<file path="src/rtl/dot_product_pkg.sv">
// Shared state encoding, drain length and width helpers for the dot-product engine.
package dot_product_pkg;

  typedef enum logic [1:0] {
    IDLE  = 2'd0,
    RUN   = 2'd1,
    DRAIN = 2'd2,
    DONE  = 2'd3
  } state_t;

  localparam int DRAIN_CYCLES = 2;

  function automatic int prod_width(input int dw_in);
    return 2 * dw_in;
  endfunction

  function automatic int lane_sum_width(input int dw_in, input int lanes);
    return 2 * dw_in + $clog2(lanes);
  endfunction

  // One spare bit above the sum of both operands so the overflow compare never wraps.
  function automatic int acc_width(input int dw_out, input int ls_w);
    return dw_out + 1 + ls_w;
  endfunction

endpackage

</file>
<file path="src/rtl/dot_product_engine_if.sv">
// Operand-beat and result streams of the dot-product engine, both valid/ready.
interface dot_product_engine_if #(
  parameter int Para_Deg       = 4,
  parameter int Data_Width_In  = 8,
  parameter int Data_Width_Out = 16
);
  logic                              in_valid;
  logic                              in_ready;
  logic [Para_Deg*Data_Width_In-1:0] in_a;
  logic [Para_Deg*Data_Width_In-1:0] in_b;
  logic                              out_valid;
  logic                              out_ready;
  logic [Data_Width_Out-1:0]         out_data;
  logic                              out_sat;

  modport master (
    output in_valid, in_a, in_b, out_ready,
    input  in_ready, out_valid, out_data, out_sat
  );

  modport slave (
    input  in_valid, in_a, in_b, out_ready,
    output in_ready, out_valid, out_data, out_sat
  );
endinterface

</file>
<file path="src/rtl/dp_lane_tree.sv">
// Per-lane registered multipliers then a registered lane adder; 2 cycles, no stall.
// Disabled or masked lanes load zero, so bubbles flow through as zero contributions.
module dp_lane_tree
  import dot_product_pkg::*;
#(
  parameter int Para_Deg      = 4,
  parameter int Data_Width_In = 8,
  localparam int PW  = prod_width(Data_Width_In),
  localparam int LSW = lane_sum_width(Data_Width_In, Para_Deg)
) (
  input  logic                              clk,
  input  logic                              reset_n,
  input  logic                              en,
  input  logic [Para_Deg-1:0]               lane_mask,
  input  logic [Para_Deg*Data_Width_In-1:0] a,
  input  logic [Para_Deg*Data_Width_In-1:0] b,
  output logic [LSW-1:0]                    lane_sum
);

  logic [PW-1:0]  prod_q [Para_Deg];
  logic [LSW-1:0] sum_d;

  always_ff @(posedge clk or negedge reset_n) begin
    if (!reset_n) begin
      for (int i = 0; i < Para_Deg; i++) prod_q[i] <= '0;
    end else begin
      for (int i = 0; i < Para_Deg; i++) begin
        if (en && lane_mask[i])
          prod_q[i] <= PW'(a[i*Data_Width_In +: Data_Width_In]) *
                       PW'(b[i*Data_Width_In +: Data_Width_In]);
        else
          prod_q[i] <= '0;
      end
    end
  end

  always_comb begin
    sum_d = '0;
    for (int i = 0; i < Para_Deg; i++) sum_d = sum_d + LSW'(prod_q[i]);
  end

  always_ff @(posedge clk or negedge reset_n) begin
    if (!reset_n) lane_sum <= '0;
    else          lane_sum <= sum_d;
  end

endmodule

</file>
<file path="src/rtl/dot_product_engine.sv">
// Streaming dot product: 3-cycle beat-to-accumulator latency, one beat per cycle in RUN.
// Input stalls only outside RUN; result is held in DONE until out_ready.
module dot_product_engine
  import dot_product_pkg::*;
#(
  parameter int Para_Deg       = 4,
  parameter int Data_Width_In  = 8,
  parameter int Data_Width_Out = 16,
  parameter int Len_Width      = 8,
  parameter int Saturate       = 1
) (
  input  logic                      clk,
  input  logic                      reset_n,
  input  logic                      start,
  input  logic [Len_Width-1:0]      vec_beats,
  input  logic                      acc_old,
  input  logic [Data_Width_Out-1:0] bias_in,
  input  logic [Para_Deg-1:0]       last_mask,
  output logic                      busy,
  output logic [Len_Width-1:0]      beat_count,
  dot_product_engine_if.slave       io
);

  localparam int LSW = lane_sum_width(Data_Width_In, Para_Deg);
  localparam int AW  = acc_width(Data_Width_Out, LSW);
  localparam int DCW = $clog2(DRAIN_CYCLES + 1);

  state_t                    state_q, state_d;
  logic [Len_Width-1:0]      vec_beats_q;
  logic [Para_Deg-1:0]       last_mask_q;
  logic [DCW-1:0]            drain_cnt_q;
  logic [Data_Width_Out-1:0] acc_q, acc_upd, init_acc, out_data_q;
  logic                      sat_q, in_ready_q;
  logic                      accept, last_beat, ovf;
  logic [Para_Deg-1:0]       lane_mask;
  logic [LSW-1:0]            lane_sum;
  logic [AW-1:0]             acc_wide;

  assign accept    = io.in_valid & in_ready_q;
  assign last_beat = (beat_count == (vec_beats_q - Len_Width'(1)));
  assign lane_mask = last_beat ? last_mask_q : '1;
  assign init_acc  = acc_old ? bias_in : '0;

  dp_lane_tree #(
    .Para_Deg      (Para_Deg),
    .Data_Width_In (Data_Width_In)
  ) u_lane_tree (
    .clk       (clk),
    .reset_n   (reset_n),
    .en        (accept),
    .lane_mask (lane_mask),
    .a         (io.in_a),
    .b         (io.in_b),
    .lane_sum  (lane_sum)
  );

  // A clamped accumulator re-clamps on every later add, so it sticks at max.
  assign acc_wide = AW'(acc_q) + AW'(lane_sum);
  assign ovf      = acc_wide > AW'({Data_Width_Out{1'b1}});

  always_comb begin
    acc_upd = acc_wide[Data_Width_Out-1:0];
    if (ovf && (Saturate != 0)) acc_upd = '1;
  end

  always_comb begin
    state_d = state_q;
    case (state_q)
      IDLE:    if (start) state_d = (vec_beats == '0) ? DONE : RUN;
      RUN:     if (accept && last_beat) state_d = DRAIN;
      DRAIN:   if (drain_cnt_q == DCW'(DRAIN_CYCLES - 1)) state_d = DONE;
      DONE:    if (io.out_ready) state_d = IDLE;
      default: state_d = IDLE;
    endcase
  end

  always_ff @(posedge clk or negedge reset_n) begin
    if (!reset_n) begin
      state_q    <= IDLE;
      in_ready_q <= 1'b0;
    end else begin
      state_q    <= state_d;
      in_ready_q <= (state_d == RUN);
    end
  end

  always_ff @(posedge clk or negedge reset_n) begin
    if (!reset_n) begin
      vec_beats_q <= '0;
      last_mask_q <= '0;
      acc_q       <= '0;
      sat_q       <= 1'b0;
      out_data_q  <= '0;
      drain_cnt_q <= '0;
      beat_count  <= '0;
    end else begin
      if (state_q == IDLE && start) begin
        vec_beats_q <= vec_beats;
        last_mask_q <= last_mask;
        acc_q       <= init_acc;
        sat_q       <= 1'b0;
        out_data_q  <= init_acc;
      end else if (state_q == RUN || state_q == DRAIN) begin
        acc_q <= acc_upd;
        if (ovf) sat_q <= 1'b1;
        if (state_d == DONE) out_data_q <= acc_upd;
      end

      drain_cnt_q <= (state_q == DRAIN) ? drain_cnt_q + DCW'(1) : '0;

      if (state_q == DONE && io.out_ready) beat_count <= '0;
      else if (accept)                     beat_count <= beat_count + Len_Width'(1);
    end
  end

  assign busy         = (state_q != IDLE);
  assign io.in_ready  = in_ready_q;
  assign io.out_valid = (state_q == DONE);
  assign io.out_data  = out_data_q;
  assign io.out_sat   = sat_q;

endmodule

</file>
<file path="src/flat_wrapper.sv">
// flat-port wrapper written by rule: the top's interface ports become plain ports
module dot_product_engine_flat import dot_product_pkg::*;
#(
  parameter int Para_Deg       = 4,
  parameter int Data_Width_In  = 8,
  parameter int Data_Width_Out = 16,
  parameter int Len_Width      = 8,
  parameter int Saturate       = 1
)
  (clk, reset_n, start, vec_beats, acc_old, bias_in, last_mask, busy, beat_count, io_in_valid, io_in_a, io_in_b, io_out_ready, io_in_ready, io_out_valid, io_out_data, io_out_sat);
  dot_product_engine_if #(.Para_Deg(Para_Deg), .Data_Width_In(Data_Width_In), .Data_Width_Out(Data_Width_Out)) io_i ();
  input  logic clk;
  input  logic reset_n;
  input  logic start;
  input  logic [Len_Width-1:0] vec_beats;
  input  logic acc_old;
  input  logic [Data_Width_Out-1:0] bias_in;
  input  logic [Para_Deg-1:0] last_mask;
  output logic busy;
  output logic [Len_Width-1:0] beat_count;
  input wire logic [$bits(io_i.in_valid)-1:0] io_in_valid;
  input wire logic [$bits(io_i.in_a)-1:0] io_in_a;
  input wire logic [$bits(io_i.in_b)-1:0] io_in_b;
  input wire logic [$bits(io_i.out_ready)-1:0] io_out_ready;
  output wire logic [$bits(io_i.in_ready)-1:0] io_in_ready;
  output wire logic [$bits(io_i.out_valid)-1:0] io_out_valid;
  output wire logic [$bits(io_i.out_data)-1:0] io_out_data;
  output wire logic [$bits(io_i.out_sat)-1:0] io_out_sat;
  assign io_i.in_valid = io_in_valid;
  assign io_i.in_a = io_in_a;
  assign io_i.in_b = io_in_b;
  assign io_i.out_ready = io_out_ready;
  assign io_in_ready = io_i.in_ready;
  assign io_out_valid = io_i.out_valid;
  assign io_out_data = io_i.out_data;
  assign io_out_sat = io_i.out_sat;
  dot_product_engine #(.Para_Deg(Para_Deg), .Data_Width_In(Data_Width_In), .Data_Width_Out(Data_Width_Out), .Len_Width(Len_Width), .Saturate(Saturate)) u_core (.clk(clk), .reset_n(reset_n), .start(start), .vec_beats(vec_beats), .acc_old(acc_old), .bias_in(bias_in), .last_mask(last_mask), .busy(busy), .beat_count(beat_count), .io(io_i));
endmodule
</file>
<file path="config.mk">
export PLATFORM = ihp-sg13g2
export DESIGN_NAME = dot_product_engine_flat
export DESIGN_NICKNAME = d
export VERILOG_FILES = /design/src/rtl/dot_product_pkg.sv /design/src/rtl/dot_product_engine_if.sv /design/src/rtl/dp_lane_tree.sv /design/src/rtl/dot_product_engine.sv /design/src/flat_wrapper.sv
export SDC_FILE = /design/constraint.sdc
export NUM_CORES = 1
export LEC_CHECK = 0
export BUFFER_PORTS_ARGS = -buffer_cell sg13g2_buf_2
export CAP_MARGIN = 20
export CORE_ASPECT_RATIO = 0.9
export CORE_MARGIN = 20
export CORE_UTILIZATION = 35
export DETAILED_ROUTE_END_ITERATION = 7
export PLACE_DENSITY = 0.62
export SLEW_MARGIN = 10
export SYNTH_ARGS = -nofsm -noshare
export SYNTH_HDL_FRONTEND = slang
export SYNTH_SLANG_ARGS = --single-unit
</file>
<file path="constraint.sdc">
create_clock -name clk -period 4 [get_ports clk]
set_input_delay 0.8 -clock clk [delete_from_list [all_inputs] [get_ports clk]]
set_output_delay 0.8 -clock clk [all_outputs]
set_load 0.05 [all_outputs]
</file>
; Yosys cells after proc, flatten, opt, wreduce, memory -nomap -nowiden
; Index checks and enable logic that the tools add are counted.
[totals]
ramBits = 0
memories = 0
output_inout_bits = 28
ff_bits = 140
wordCells = 75
latch_bits = 0
input_bits = 98
mem_bits_ro = 0
[op_classes]
bitwise_logic = 1
div = 0
magnitude_cmp = 1
n_eq_ne = 7
mul = 4
mux = 24
n_addsub = 7
reduce_logical = 17
n_shift = 0
[ops]
columns = cell, count
row1 = $mux 16, 11
row2 = $mul 8x8->16, 4
row3 = $gt 35x16->1 const B, 1
row4 = $add 16x18->19, 1
row5 = $add 17x16->18, 1
row6 = $add 18x16->18, 1
row7 = $add 16x16->17, 1
row8 = $mux 8, 2
row9 = $mux 2, 6
row10 = $reduce_bool 2->1, 5
row11 = $add 8x1->8 const B, 1
row12 = $eq 8x8->1, 1
row13 = $logic_not 8->1, 1
row14 = $pmux 2 s4, 1
row15 = $sub 8x1->8 const B, 1
row16 = $logic_and 1x1->1, 7
row17 = $eq 2x1->1 const B, 3
row18 = $eq 2x2->1 const B, 3
row19 = $mux 4, 1
row20 = $reduce_and 2->1, 2
row21 = $mux 1, 3
row22 = $add 2x1->2 const B, 1
row23 = $logic_not 2->1, 1
row24 = $and 1x1->1, 1
row25 = $logic_or 1x1->1, 1

; Logic depth before layout (Yosys ltp)
; Gate-level depths: netlist (run 1).
[logic_depth]
depth_word = 9
ltp_mapped = 28
mapped_depth_nobuf = 20

; Cells and area by module
; Synthesis (run 1) repeated with hierarchy kept, for this count alone.
[unflattened]
hier_cells = 2740
hier_area_um2 = 32897.2
[modules_own_cells]
columns = mod, seq_area_each_um2, area_per_inst_um2, cells_each, n_inst
row1 = dp_lane_tree, 4017.1, 26113.4, 2313, 1
row2 = dot_product_engine, 2841.4, 6783.7, 427, 1

; Worst setup path before layout (run 1)
; No wires, ideal clock.
[synth_path]
kind = in2reg
start = input port io_in_b[11]
end = register u_core.u_lane_tree.prod_q[47] (netlist bit)
path_buffers = 2
cell_stages = 22
required_time_ns = 3.880
path_slack_ns = 0.503
setup_ns = 0.120
arrival_time_ns = 3.377
cell_sequence = buf_2 -> nand2_1 -> xnor2_1 -> xnor2_1 -> xor2_1 -> or3_1 -> buf_1 -> nand2_1 -> xor2_1 -> nand3_1 -> a221oi_1 -> o21ai_1 -> a21oi_2 -> o21ai_1 -> a221oi_1 -> nand2_2 -> or2_1 -> mux2_1 -> o21ai_1 -> nand2b_1 -> a22oi_1 -> nor2_2
[synth_between]
elab_chain_len = 2
[synth_rtl]
columns = element, line_no
row1 = start: declaration, flat_wrapper.sv:23  ; input wire logic [$bits(io_i.in_b)-1:0] io_in_b;
row2 = $mul 8x8->16, dp_lane_tree.sv:29  ; prod_q[i] <= PW'(a[i*Data_Width_In +: Data_Width_In]) *
row3 = $mux 16, dp_lane_tree.sv:28  ; if (en && lane_mask[i])
row4 = end signal: indexed assignment, dp_lane_tree.sv:29
row5 = end: declaration, dp_lane_tree.sv:20  ; logic [PW-1:0] prod_q [Para_Deg];
; No other way between the ends.
; A chain may end at the register's enable or synchronous reset.

; Final worst setup path (run 1)
[layout_path]
start = input port io_in_a[11]
end = register u_core.u_lane_tree.prod_q[47] (netlist bit)
[layout_between]
elab_chain_len = 2
[layout_rtl]
columns = element, line_no
row1 = start: declaration, flat_wrapper.sv:22  ; input wire logic [$bits(io_i.in_a)-1:0] io_in_a;
row2 = $mul 8x8->16, dp_lane_tree.sv:29
row3 = $mux 16, dp_lane_tree.sv:28
; No other way between the ends.

==> impl_results.html, run 1 <==
<table>
<tr><th>Metric</th><th>Value</th></tr>
<tr><th colspan="2">Logic synthesis</th></tr>
<tr><td>Synth Flop Type</td><td>dfrbpq_1</td></tr>
<tr><td>Distinct cell type count of the synthesized netlist</td><td>33</td></tr>
<tr><td>Cell area after synthesis</td><td>~0.032 sq mm</td></tr>
<tr><td>Post-Synthesis Cells</td><td>around 2700</td></tr>
<tr><td>Net count of the mapped netlist</td><td>between 2000 and 3000</td></tr>
<tr><td>Sequential cell area fraction in the yosys report</td><td>21.5%</td></tr>
<tr><td>Flop and latch count out of synthesis</td><td>140</td></tr>
<tr><td>Average cell area after synthesis</td><td>11.8 sq um</td></tr>
<tr><td>Syn. warnings</td><td>1</td></tr>
<tr><th colspan="2">Drt</th></tr>
<tr><td>DRT Wirelength</td><td>62200 microns</td></tr>
<tr><td>Vias after detailed routing</td><td>17061</td></tr>
<tr><td>First drt pass iteration count</td><td>5</td></tr>
<tr><td>Number of design rule violations left after detail routing</td><td>0</td></tr>
<tr><td>Vias per Instance</td><td>6.16</td></tr>
<tr><td>Antenna viol nets, final</td><td>0</td></tr>
<tr><td>WL per Instance</td><td>22.5 microns</td></tr>
<tr><td>Number of violations reported at the end of detailed-routing iteration 0</td><td>830</td></tr>
<tr><th colspan="2">Final layout</th></tr>
<tr><td>Cell Count, Final, Fillers Out</td><td>2770</td></tr>
<tr><td>Area occupied by registers</td><td>0.00686 sq mm</td></tr>
<tr><td>Area of combinational cells with multiple inputs</td><td>0.0226 sq mm</td></tr>
<tr><td># fillers</td><td>5803</td></tr>
<tr><td>Most used cells in the layout excluding fill and tap cells</td><td>nand2_1, xnor2_1, nor2_1, o21ai_1, a21oi_1</td></tr>
<tr><td>Relative area change from synthesis to final layout</td><td>7.78%</td></tr>
<tr><td>Fraction of final layout cells sized beyond drive strength 1</td><td>under 10%</td></tr>
<tr><td>Number of nets in the finished design</td><td>around 2900</td></tr>
<tr><td>Commonest non-fill, non-tap cell in the layout</td><td>nand2_1</td></tr>
<tr><td>Antenna fix cells</td><td>0</td></tr>
<tr><td>Post-Layout Inst Area</td><td>0.0343 sq mm</td></tr>
<tr><th colspan="2">Floorplan</th></tr>
<tr><td>Die X</td><td>358 microns</td></tr>
<tr><td>Chip Height</td><td>between 300 and 400 microns</td></tr>
<tr><td>Effective utilization at floorplan</td><td>35.4%</td></tr>
<tr><td>Die Outline Area</td><td>about 0.12 sq mm</td></tr>
<tr><td>Number of rows in the core area</td><td>75</td></tr>
<tr><td>Total I/O pin count</td><td>126</td></tr>
<tr><td>Number of well-tap cells placed</td><td>0</td></tr>
<tr><td>Placeable core region</td><td>between 0.09 and 0.1 sq mm</td></tr>
<tr><th colspan="2">Power</th></tr>
<tr><td>P_int</td><td>0.00633 W</td></tr>
<tr><td>Clock power frac</td><td>24.3%</td></tr>
<tr><td>Cell leakage power</td><td>3670 nW</td></tr>
<tr><td>Sw Share</td><td>a little over a third</td></tr>
<tr><td>Combinational share of power</td><td>45.7%</td></tr>
<tr><td>Part of the power in registers</td><td>29.9%</td></tr>
<tr><td>Worst vdd ir</td><td>a little over 6 mV</td></tr>
<tr><td>PwrDens</td><td>~290 mW/mm^2</td></tr>
<tr><td>Sw power</td><td>roughly 0.0035 W</td></tr>
<tr><th colspan="2">GRT</th></tr>
<tr><td>Vias in the first global route</td><td>16545</td></tr>
<tr><td>Global-route wire length before repair</td><td>99800 microns</td></tr>
<tr><td>Maximum number of pins on one net before global-route repair</td><td>17</td></tr>
<tr><td>Total routing usage reported by global routing</td><td>6.78%</td></tr>
<tr><td>GR Overflow Total</td><td>0</td></tr>
<tr><td>Antenna violations before repair</td><td>0</td></tr>
<tr><th colspan="2">Worst setup path</th></tr>
<tr><td>CP max stage cell</td><td>a221oi_1</td></tr>
<tr><td>Largest stage delay on the critical path</td><td>about 270 ps</td></tr>
<tr><td>Crit path capture type</td><td>register</td></tr>
<tr><td>Count of buffer and inverter cells on the critical path</td><td>2</td></tr>
<tr><td>Slack of the worst reg-to-reg path</td><td>around 380 ps</td></tr>
<tr><td>Chain of cells forming the critical path</td><td>buf_2 &gt; buf_1 &gt; nand2_1 &gt; and2_1 &gt; o21ai_1 &gt; xnor2_1 &gt; xor2_1 &gt; xnor2_1 &gt; xnor2_1 &gt; a221oi_1 &gt; o21ai_1 &gt; a21oi_2 &gt; o21ai_1 &gt; a221oi_1 &gt; nand2_2 &gt; or2_1 &gt; mux2_1 &gt; o21ai_1 &gt; nand2b_1 &gt; a22oi_1 &gt; nor2_2</td></tr>
<tr><td>Cell count of the worst reg-to-reg path</td><td>21</td></tr>
<tr><td>Kind of cell adding the most delay to the critical path</td><td>compound AO/OA/AOI/OAI gates</td></tr>
<tr><td>CP max FO</td><td>8</td></tr>
<tr><td>Critical path data arrival time</td><td>just under 4000 ps</td></tr>
<tr><td>Critical path class</td><td>in2reg</td></tr>
<tr><td>Crit path launch type</td><td>input pin</td></tr>
<tr><td>Req. time, crit path</td><td>4160 ps</td></tr>
<tr><td>Stages on the worst setup path</td><td>21</td></tr>
<tr><td>Cell with the most instances on the worst path</td><td>o21ai_1</td></tr>
<tr><th colspan="2">Timing</th></tr>
<tr><td>Setup skew after layout</td><td>7.66 ps</td></tr>
<tr><td>Highest achievable clock rate</td><td>269 MHz</td></tr>
<tr><td>Final total negative setup slack</td><td>0 ps</td></tr>
<tr><td>Setup-failing EPs final</td><td>0</td></tr>
<tr><td>Slew at the pin closest to its max-slew limit</td><td>430 ps</td></tr>
<tr><td>Hold Violations, Final</td><td>0</td></tr>
<tr><td>Minimum clock period after layout</td><td>3720 ps</td></tr>
<tr><td>Pins over their fanout limit</td><td>1</td></tr>
<tr><td>Count of pins over their slew limit</td><td>0</td></tr>
<tr><td>Final Cycle Share</td><td>92.9%</td></tr>
<tr><td>RSZ-0062 raised after global routing</td><td>no</td></tr>
<tr><td>Headroom to the max-slew limit</td><td>around 83%</td></tr>
<tr><th colspan="2">Run</th></tr>
<tr><td>Number of max-cap violations</td><td>0</td></tr>
<tr><th colspan="2">Clocking</th></tr>
<tr><td>Number of clock sinks seen by CTS</td><td>140</td></tr>
<tr><td>Worst-case clock buffer depth</td><td>3</td></tr>
<tr><td>Buffer type at the clock tree root</td><td>buf_16</td></tr>
<tr><td>Clock transition at the registers of the reported paths</td><td>~20 ps</td></tr>
<tr><td>Number of buffers inserted during clock tree synthesis</td><td>49</td></tr>
<tr><td>Worst-skew pair later-pin latency</td><td>290 ps</td></tr>
<tr><td>CTS tree</td><td>done</td></tr>
<tr><td>Max H-tree Level</td><td>5</td></tr>
<tr><th colspan="2">Placed design</th></tr>
<tr><td>Dpl cell area</td><td>0.0320 sq mm</td></tr>
<tr><td>Last weighted congestion value of the routability-driven placer</td><td>0.493</td></tr>
<tr><td>Total half-perimeter wirelength after legalization and detailed placement</td><td>51400 microns</td></tr>
<tr><td>Post-placement cell count</td><td>2704</td></tr>
<tr><td>Port Buf Inserts</td><td>125</td></tr>
<tr><th colspan="2">Run status</th></tr>
<tr><td>Violations in the final reports</td><td>max-fanout violations</td></tr>
<tr><td>Status</td><td>finished with violations</td></tr>
<tr><th colspan="2">Worst hold path</th></tr>
<tr><td>Cells on Worst Hold Path</td><td>2</td></tr>
<tr><td>Worst min-delay path class</td><td>reg2reg</td></tr>
</table>
-- registers in the layout (all words and copies together), names as in the netlist --
register and flops:
u_core.u_lane_tree.prod_q 64, u_core.io.in_ready 1, u_core.beat_count 8, u_core.u_lane_tree.lane_sum 18, u_core.acc_q 16, u_core.state_q 2, u_core.io.out_sat 1, u_core.drain_cnt_q 2
u_core.io.out_data 16, u_core.last_mask_q 4, u_core.vec_beats_q 8
-- synthesized netlist by cell type (54+ instances only) --
cell / n / area share [%]
a21oi_1: 141 / 4.0
a21o_1: 54 / 2.2
nor2_1: 263 / 6.0
nor3_1: 56 / 1.6
and2_1: 94 / 2.7
nand2b_1: 60 / 1.7
dfrbpq_1: 140 / 22
xnor2_1: 360 / 16
a22oi_1: 55 / 1.9
nand2_1: 434 / 9.9
xor2_1: 124 / 5.7
o21ai_1: 263 / 7.5
nand3_1: 58 / 1.7
buf_1: 224 / 5.1
inv_1: 88 / 1.5
or2_1: 68 / 1.9
-- power groups by stage --
stage | logic [W] | registers [W] | clock network, W
6_report | 0.00451 | 0.00295 | 0.00240
5_1_grt | 0.00503 | 0.00301 | 0.00249
4_1_cts | 0.00451 | 0.00296 | 0.00241
3_5_place_dp | 0.00449 | 0.00297 | 0
3_3_place_gp | 0.00436 | 0.00296 | 0
2_1_floorplan | 0.00366 | 0.00295 | 0
-- path summary, 6_finish.rpt --
kind | start | endpoint
setup / recovery | io_in_a[11] | u_core.u_lane_tree.prod_q[47]$_DFF_PN0_
setup reg to reg | u_core.u_lane_tree.prod_q[49]$_DFF_PN0_ | u_core.u_lane_tree.lane_sum[16]$_DFF_PN0_
hold / removal | u_core.io.out_data[14]$_DFFE_PN0P_ | u_core.io.out_data[14]$_DFFE_PN0P_
max in group asynchronous | reset_n | u_core.u_lane_tree.prod_q[54]$_DFF_PN0_
min in group asynchronous | reset_n | u_core.u_lane_tree.lane_sum[1]$_DFF_PN0_
hold reg to reg | u_core.io.out_data[14]$_DFFE_PN0P_ | u_core.io.out_data[14]$_DFFE_PN0P_
-- cells by family after synthesis --
logic type	after synthesis	share of synthesized area, %
simple gates	1153	29.6
compound gates	552	17.3
xor+xnor	484	22.1
buf+inv	336	7.49
flops	140	21.5
mux	36	2.05
-- layer usage --
layer | up-vias | routed length [microns] | GRT usage (%)
Metal5 | - | 1 | 0
Metal2 | 7663 | 32200 | 16.2
Metal1 | 9025 | - | -
Metal4 | 2 | 1680 | 0.0793
Metal3 | 371 | 28400 | 11.3
-- worst register-to-register path, stage delays in order (launching register included) --
cell	delay, ps
dfrbpq_1	220
nor2b_1	110
o21ai_1	270
a21o_1	190
nand3_1	230
a221oi_1	190
and4_1	230
a221oi_1	110
or4_1	330
o21ai_1	130
a21oi_1	90
or3_1	220
nand4_1	70
nand3_1	220
or2_1	160
a22oi_1	80
inv_1	40
a221oi_1	150
buf_2	140
mux2_1	110
nand4_1	120
xnor2_1	110
-- final cells by class --
cell class / instances / area share (%)
clock buffers: 49 / 6.47
repair buffers: 256 / 6.10
multi-input cells: 2225 / 65.9
flip-flops and latches: 140 / 20.0
inverters: 88 / 1.40
clock inverters: 12 / 0.190
-- metrics by stage --
stage                     setup WS (ps)  total power [W]  utilization, %  hold slack (ps)
after detailed placement          -31.0          0.00745            35.5              274
after CTS                           269          0.00989            38.1              289
after global routing               3.11           0.0105            38.1              299
after global placement              137          0.00731            35.5              269
final                               284          0.00986            38.1              285
after floorplan                     503          0.00661               -              256
-- timing repair --
item	in CTS	in global routing
resized for setup	0	0
setup endpoints to repair	0	5
hold buffers	0	0
setup buffers	0	5
(Power assumes the default switching activity.)
==> run 2, diff against run 1 <==
--- a/config.mk
+++ b/config.mk
@@ -9,9 +9,9 @@
 export CAP_MARGIN = 20
 export CORE_ASPECT_RATIO = 0.9
 export CORE_MARGIN = 20
-export CORE_UTILIZATION = 35
+export CORE_UTILIZATION = 52
 export DETAILED_ROUTE_END_ITERATION = 7
-export PLACE_DENSITY = 0.62
+export PLACE_DENSITY = 0.82
 export SLEW_MARGIN = 10
 export SYNTH_ARGS = -nofsm -noshare
 export SYNTH_HDL_FRONTEND = slang
==> impl_results.html, run 2 (synthesized netlist as in run 1, its figures left out) <==
<table>
<tr><th>Metric</th><th>Value</th></tr>
<tr><th colspan="2">Worst hold path</th></tr>
<tr><td>Destination of the worst hold path</td><td>u_core.io.out_data[14]$_DFFE_PN0P_</td></tr>
<tr><td>Cells on Worst Hold Path</td><td>2</td></tr>
<tr><td>Worst min-delay path class</td><td>reg2reg</td></tr>
<tr><td>Worst Min Path Start</td><td>u_core.io.out_data[14]$_DFFE_PN0P_</td></tr>
<tr><th colspan="2">GRT</th></tr>
<tr><td>Antenna violations before repair</td><td>0</td></tr>
<tr><td>Total routing usage reported by global routing</td><td>about a tenth</td></tr>
<tr><td>GR Overflow Total</td><td>0</td></tr>
<tr><td>Global-route wire length before repair</td><td>99000 microns</td></tr>
<tr><td>Vias in the first global route</td><td>16516</td></tr>
<tr><td>Maximum number of pins on one net before global-route repair</td><td>17</td></tr>
<tr><th colspan="2">Timing</th></tr>
<tr><td>Headroom to the max-slew limit</td><td>82.8%</td></tr>
<tr><td>Final Cycle Share</td><td>between 90% and 100%</td></tr>
<tr><td>Setup skew after layout</td><td>between 15 and 20 ps</td></tr>
<tr><td>Setup-failing EPs final</td><td>0</td></tr>
<tr><td>Minimum clock period after layout</td><td>approximately 3700 ps</td></tr>
<tr><td>Hold Violations, Final</td><td>0</td></tr>
<tr><td>Highest achievable clock rate</td><td>273 MHz</td></tr>
<tr><td>Count of pins over their slew limit</td><td>0</td></tr>
<tr><td>Pins over their fanout limit</td><td>1</td></tr>
<tr><td>Slew at the pin closest to its max-slew limit</td><td>431 ps</td></tr>
<tr><td>RSZ-0062 raised after global routing</td><td>no</td></tr>
<tr><td>Hold WS</td><td>289 ps</td></tr>
<tr><th colspan="2">Final layout</th></tr>
<tr><td>Area occupied by registers</td><td>0.00686 sq mm</td></tr>
<tr><td>Most used cells in the layout excluding fill and tap cells</td><td>nand2_1, xnor2_1, nor2_1, o21ai_1, a21oi_1</td></tr>
<tr><td>Relative area change from synthesis to final layout</td><td>5.44%</td></tr>
<tr><td>Register ranked first by flip-flop count</td><td>u_core.u_lane_tree.prod_q</td></tr>
<tr><td>Largest register FFs</td><td>64</td></tr>
<tr><td>Area of combinational cells with multiple inputs</td><td>0.0226 sq mm</td></tr>
<tr><td># fillers</td><td>3400</td></tr>
<tr><td>Antenna fix cells</td><td>0</td></tr>
<tr><td>Biggest regs</td><td>u_core.u_lane_tree.prod_q x64, u_core.u_lane_tree.lane_sum x18</td></tr>
<tr><td>Commonest non-fill, non-tap cell in the layout</td><td>nand2_1</td></tr>
<tr><td>Number of nets in the finished design</td><td>2855</td></tr>
<tr><td>Fraction of final layout cells sized beyond drive strength 1</td><td>6.58%</td></tr>
<tr><th colspan="2">Run</th></tr>
<tr><td>Number of max-cap violations</td><td>0</td></tr>
<tr><th colspan="2">Placed design</th></tr>
<tr><td>Total half-perimeter wirelength after legalization and detailed placement</td><td>49900 microns</td></tr>
<tr><td>Last weighted congestion value of the routability-driven placer</td><td>roughly 0.49</td></tr>
<tr><td>Port Buf Inserts</td><td>125</td></tr>
<tr><th colspan="2">Clocking</th></tr>
<tr><td>CTS tree</td><td>done</td></tr>
<tr><td>Worst-case clock buffer depth</td><td>3</td></tr>
<tr><td>Quantity of gates resized following cts</td><td>0</td></tr>
<tr><td>Buffer type at the clock tree root</td><td>buf_8</td></tr>
<tr><td>Max H-tree Level</td><td>5</td></tr>
<tr><td>Number of buffers inserted during clock tree synthesis</td><td>about 50</td></tr>
<tr><td>Worst-skew pair later-pin latency</td><td>roughly 380 ps</td></tr>
<tr><td>Number of clock sinks seen by CTS</td><td>140</td></tr>
<tr><td>Clock transition at the registers of the reported paths</td><td>20 ps</td></tr>
<tr><th colspan="2">Floorplan</th></tr>
<tr><td>Die Outline Area</td><td>0.0827 sq mm</td></tr>
<tr><td>Total I/O pin count</td><td>~130</td></tr>
<tr><td>Placeable core region</td><td>0.0601 sq mm</td></tr>
<tr><td>Chip Height</td><td>275 microns</td></tr>
<tr><td>Number of rows in the core area</td><td>between 60 and 70</td></tr>
<tr><td>Number of well-tap cells placed</td><td>0</td></tr>
<tr><td>Die X</td><td>301 microns</td></tr>
<tr><td>Effective utilization at floorplan</td><td>a little over half</td></tr>
<tr><th colspan="2">Drt</th></tr>
<tr><td>Vias per Instance</td><td>6.32</td></tr>
<tr><td>Number of violations reported at the end of detailed-routing iteration 0</td><td>970</td></tr>
<tr><td>First drt pass iteration count</td><td>5</td></tr>
<tr><td>DRT Wirelength</td><td>61900 microns</td></tr>
<tr><td>Number of design rule violations left after detail routing</td><td>0</td></tr>
<tr><td>WL per Instance</td><td>22.4 microns</td></tr>
<tr><td>Vias after detailed routing</td><td>17485</td></tr>
<tr><td>Antenna viol nets, final</td><td>0</td></tr>
<tr><th colspan="2">Run status</th></tr>
<tr><td>Status</td><td>finished with violations</td></tr>
<tr><td>Violations in the final reports</td><td>max-fanout violations</td></tr>
<tr><th colspan="2">Power</th></tr>
<tr><td>Cell leakage power</td><td>1840 nW</td></tr>
<tr><td>PwrDens</td><td>roughly 280 mW/mm^2</td></tr>
<tr><td>Overall Power</td><td>between 0.009 and 0.01 W</td></tr>
<tr><td>Worst vdd ir</td><td>about 5.2 mV</td></tr>
<tr><th colspan="2">Worst setup path</th></tr>
<tr><td>Crit path launch type</td><td>input pin</td></tr>
<tr><td>Critical R2R Launch</td><td>u_core.u_lane_tree.prod_q[17]$_DFF_PN0_</td></tr>
<tr><td>Crit path capture type</td><td>register</td></tr>
<tr><td>Req. time, crit path</td><td>4230 ps</td></tr>
<tr><td>Critical path data arrival time</td><td>a little under 4000 ps</td></tr>
<tr><td>Cell count of the worst reg-to-reg path</td><td>21</td></tr>
<tr><td>Slack of the worst reg-to-reg path</td><td>390 ps</td></tr>
<tr><td>Endpoint of the worst-slack reg-to-reg timing path</td><td>u_core.u_lane_tree.lane_sum[16]$_DFF_PN0_</td></tr>
<tr><td>Critical path class</td><td>in2reg</td></tr>
<tr><td>CP max FO</td><td>8</td></tr>
</table>
run 2: cell types whose count changed in the layout (fill, tap and decap cells not counted):
cell    change
buf_1       -1
buf_8      +33
buf_2       -2
buf_16     -33
run 2: layout make-up:
cell class                 count  share of cell area [%]
inverter                      88                    1.43
multi-input combinational   2225                    67.3
clock inverter                12                   0.194
sequential                   140                    20.4
clock buffer                  49                    4.48
timing repair buffer         253                    6.16
run 2: how the worst max path moves through the flow:
stage	from	endpoint	slack, ps	depth (start not counted)
floorplan	io_in_b[11]	u_core.u_lane_tree.prod_q[47]$_DFF_PN0_	500	22
global placement	io_in_b[18]	u_core.u_lane_tree.prod_q[29]$_DFF_PN0_	170	21
detailed placement	io_in_b[18]	u_core.u_lane_tree.prod_q[29]$_DFF_PN0_	-70	21
CTS	u_core.u_lane_tree.prod_q[17]$_DFF_PN0_	u_core.u_lane_tree.lane_sum[16]$_DFF_PN0_	260	20
global route	io_in_b[10]	u_core.u_lane_tree.prod_q[45]$_DFF_PN0_	60	23
finish	io_in_b[10]	u_core.u_lane_tree.prod_q[45]$_DFF_PN0_	340	23
run 2: metrics by stage:
stage	worst slack, ps	instances	util [%]	TNS (ps)	area, sq um
3_3_place_gp	170	2698	53.2	0	32000
4_1_cts	256	2759	55.8	0	33500
3_5_place_dp	-74.9	2698	53.2	-142	32000
6_report	337	2767	55.9	0	33600
2_1_floorplan	503	2701	-	0	31900
5_1_grt	62.9	2767	55.9	0	33600
run 2: worst max-delay path: stages:
cell and delay [ps]:
buf_2 70, buf_1 170, buf_1 150, nand2_1 160, or2_1 180, xnor2_1 120
xnor2_1 150, inv_1 70, a21o_1 120, o21ai_1 100, nand3_1 170, a221oi_1 230
o21ai_1 140, a21oi_2 130, o21ai_1 130, a221oi_1 270, nand2_2 120, a21oi_2 110
a21oi_1 90, o21ai_1 120, a21oi_1 60, xnor2_1 130, nor2_1 100
run 2: timing repair:
item,in CTS,in global routing
setup endpoints to repair,0,5
hold buffers,0,0
setup buffers,0,8
run 2: power breakdown:
| part | internal, W | switching (W) |
|---|---|---|
| logic | 0.00193 | 0.00266 |
| registers | 0.00263 | 0.000323 |
| clock network | 0.00119 | 0.000510 |
run 2: per-layer routing:
metal	track usage, %	wire length, microns	vias up
Metal4	0.307	3050	0
Metal5	0	0	-
Metal1	-	-	9024
Metal2	24.3	33400	7850
Metal3	14.1	25500	611
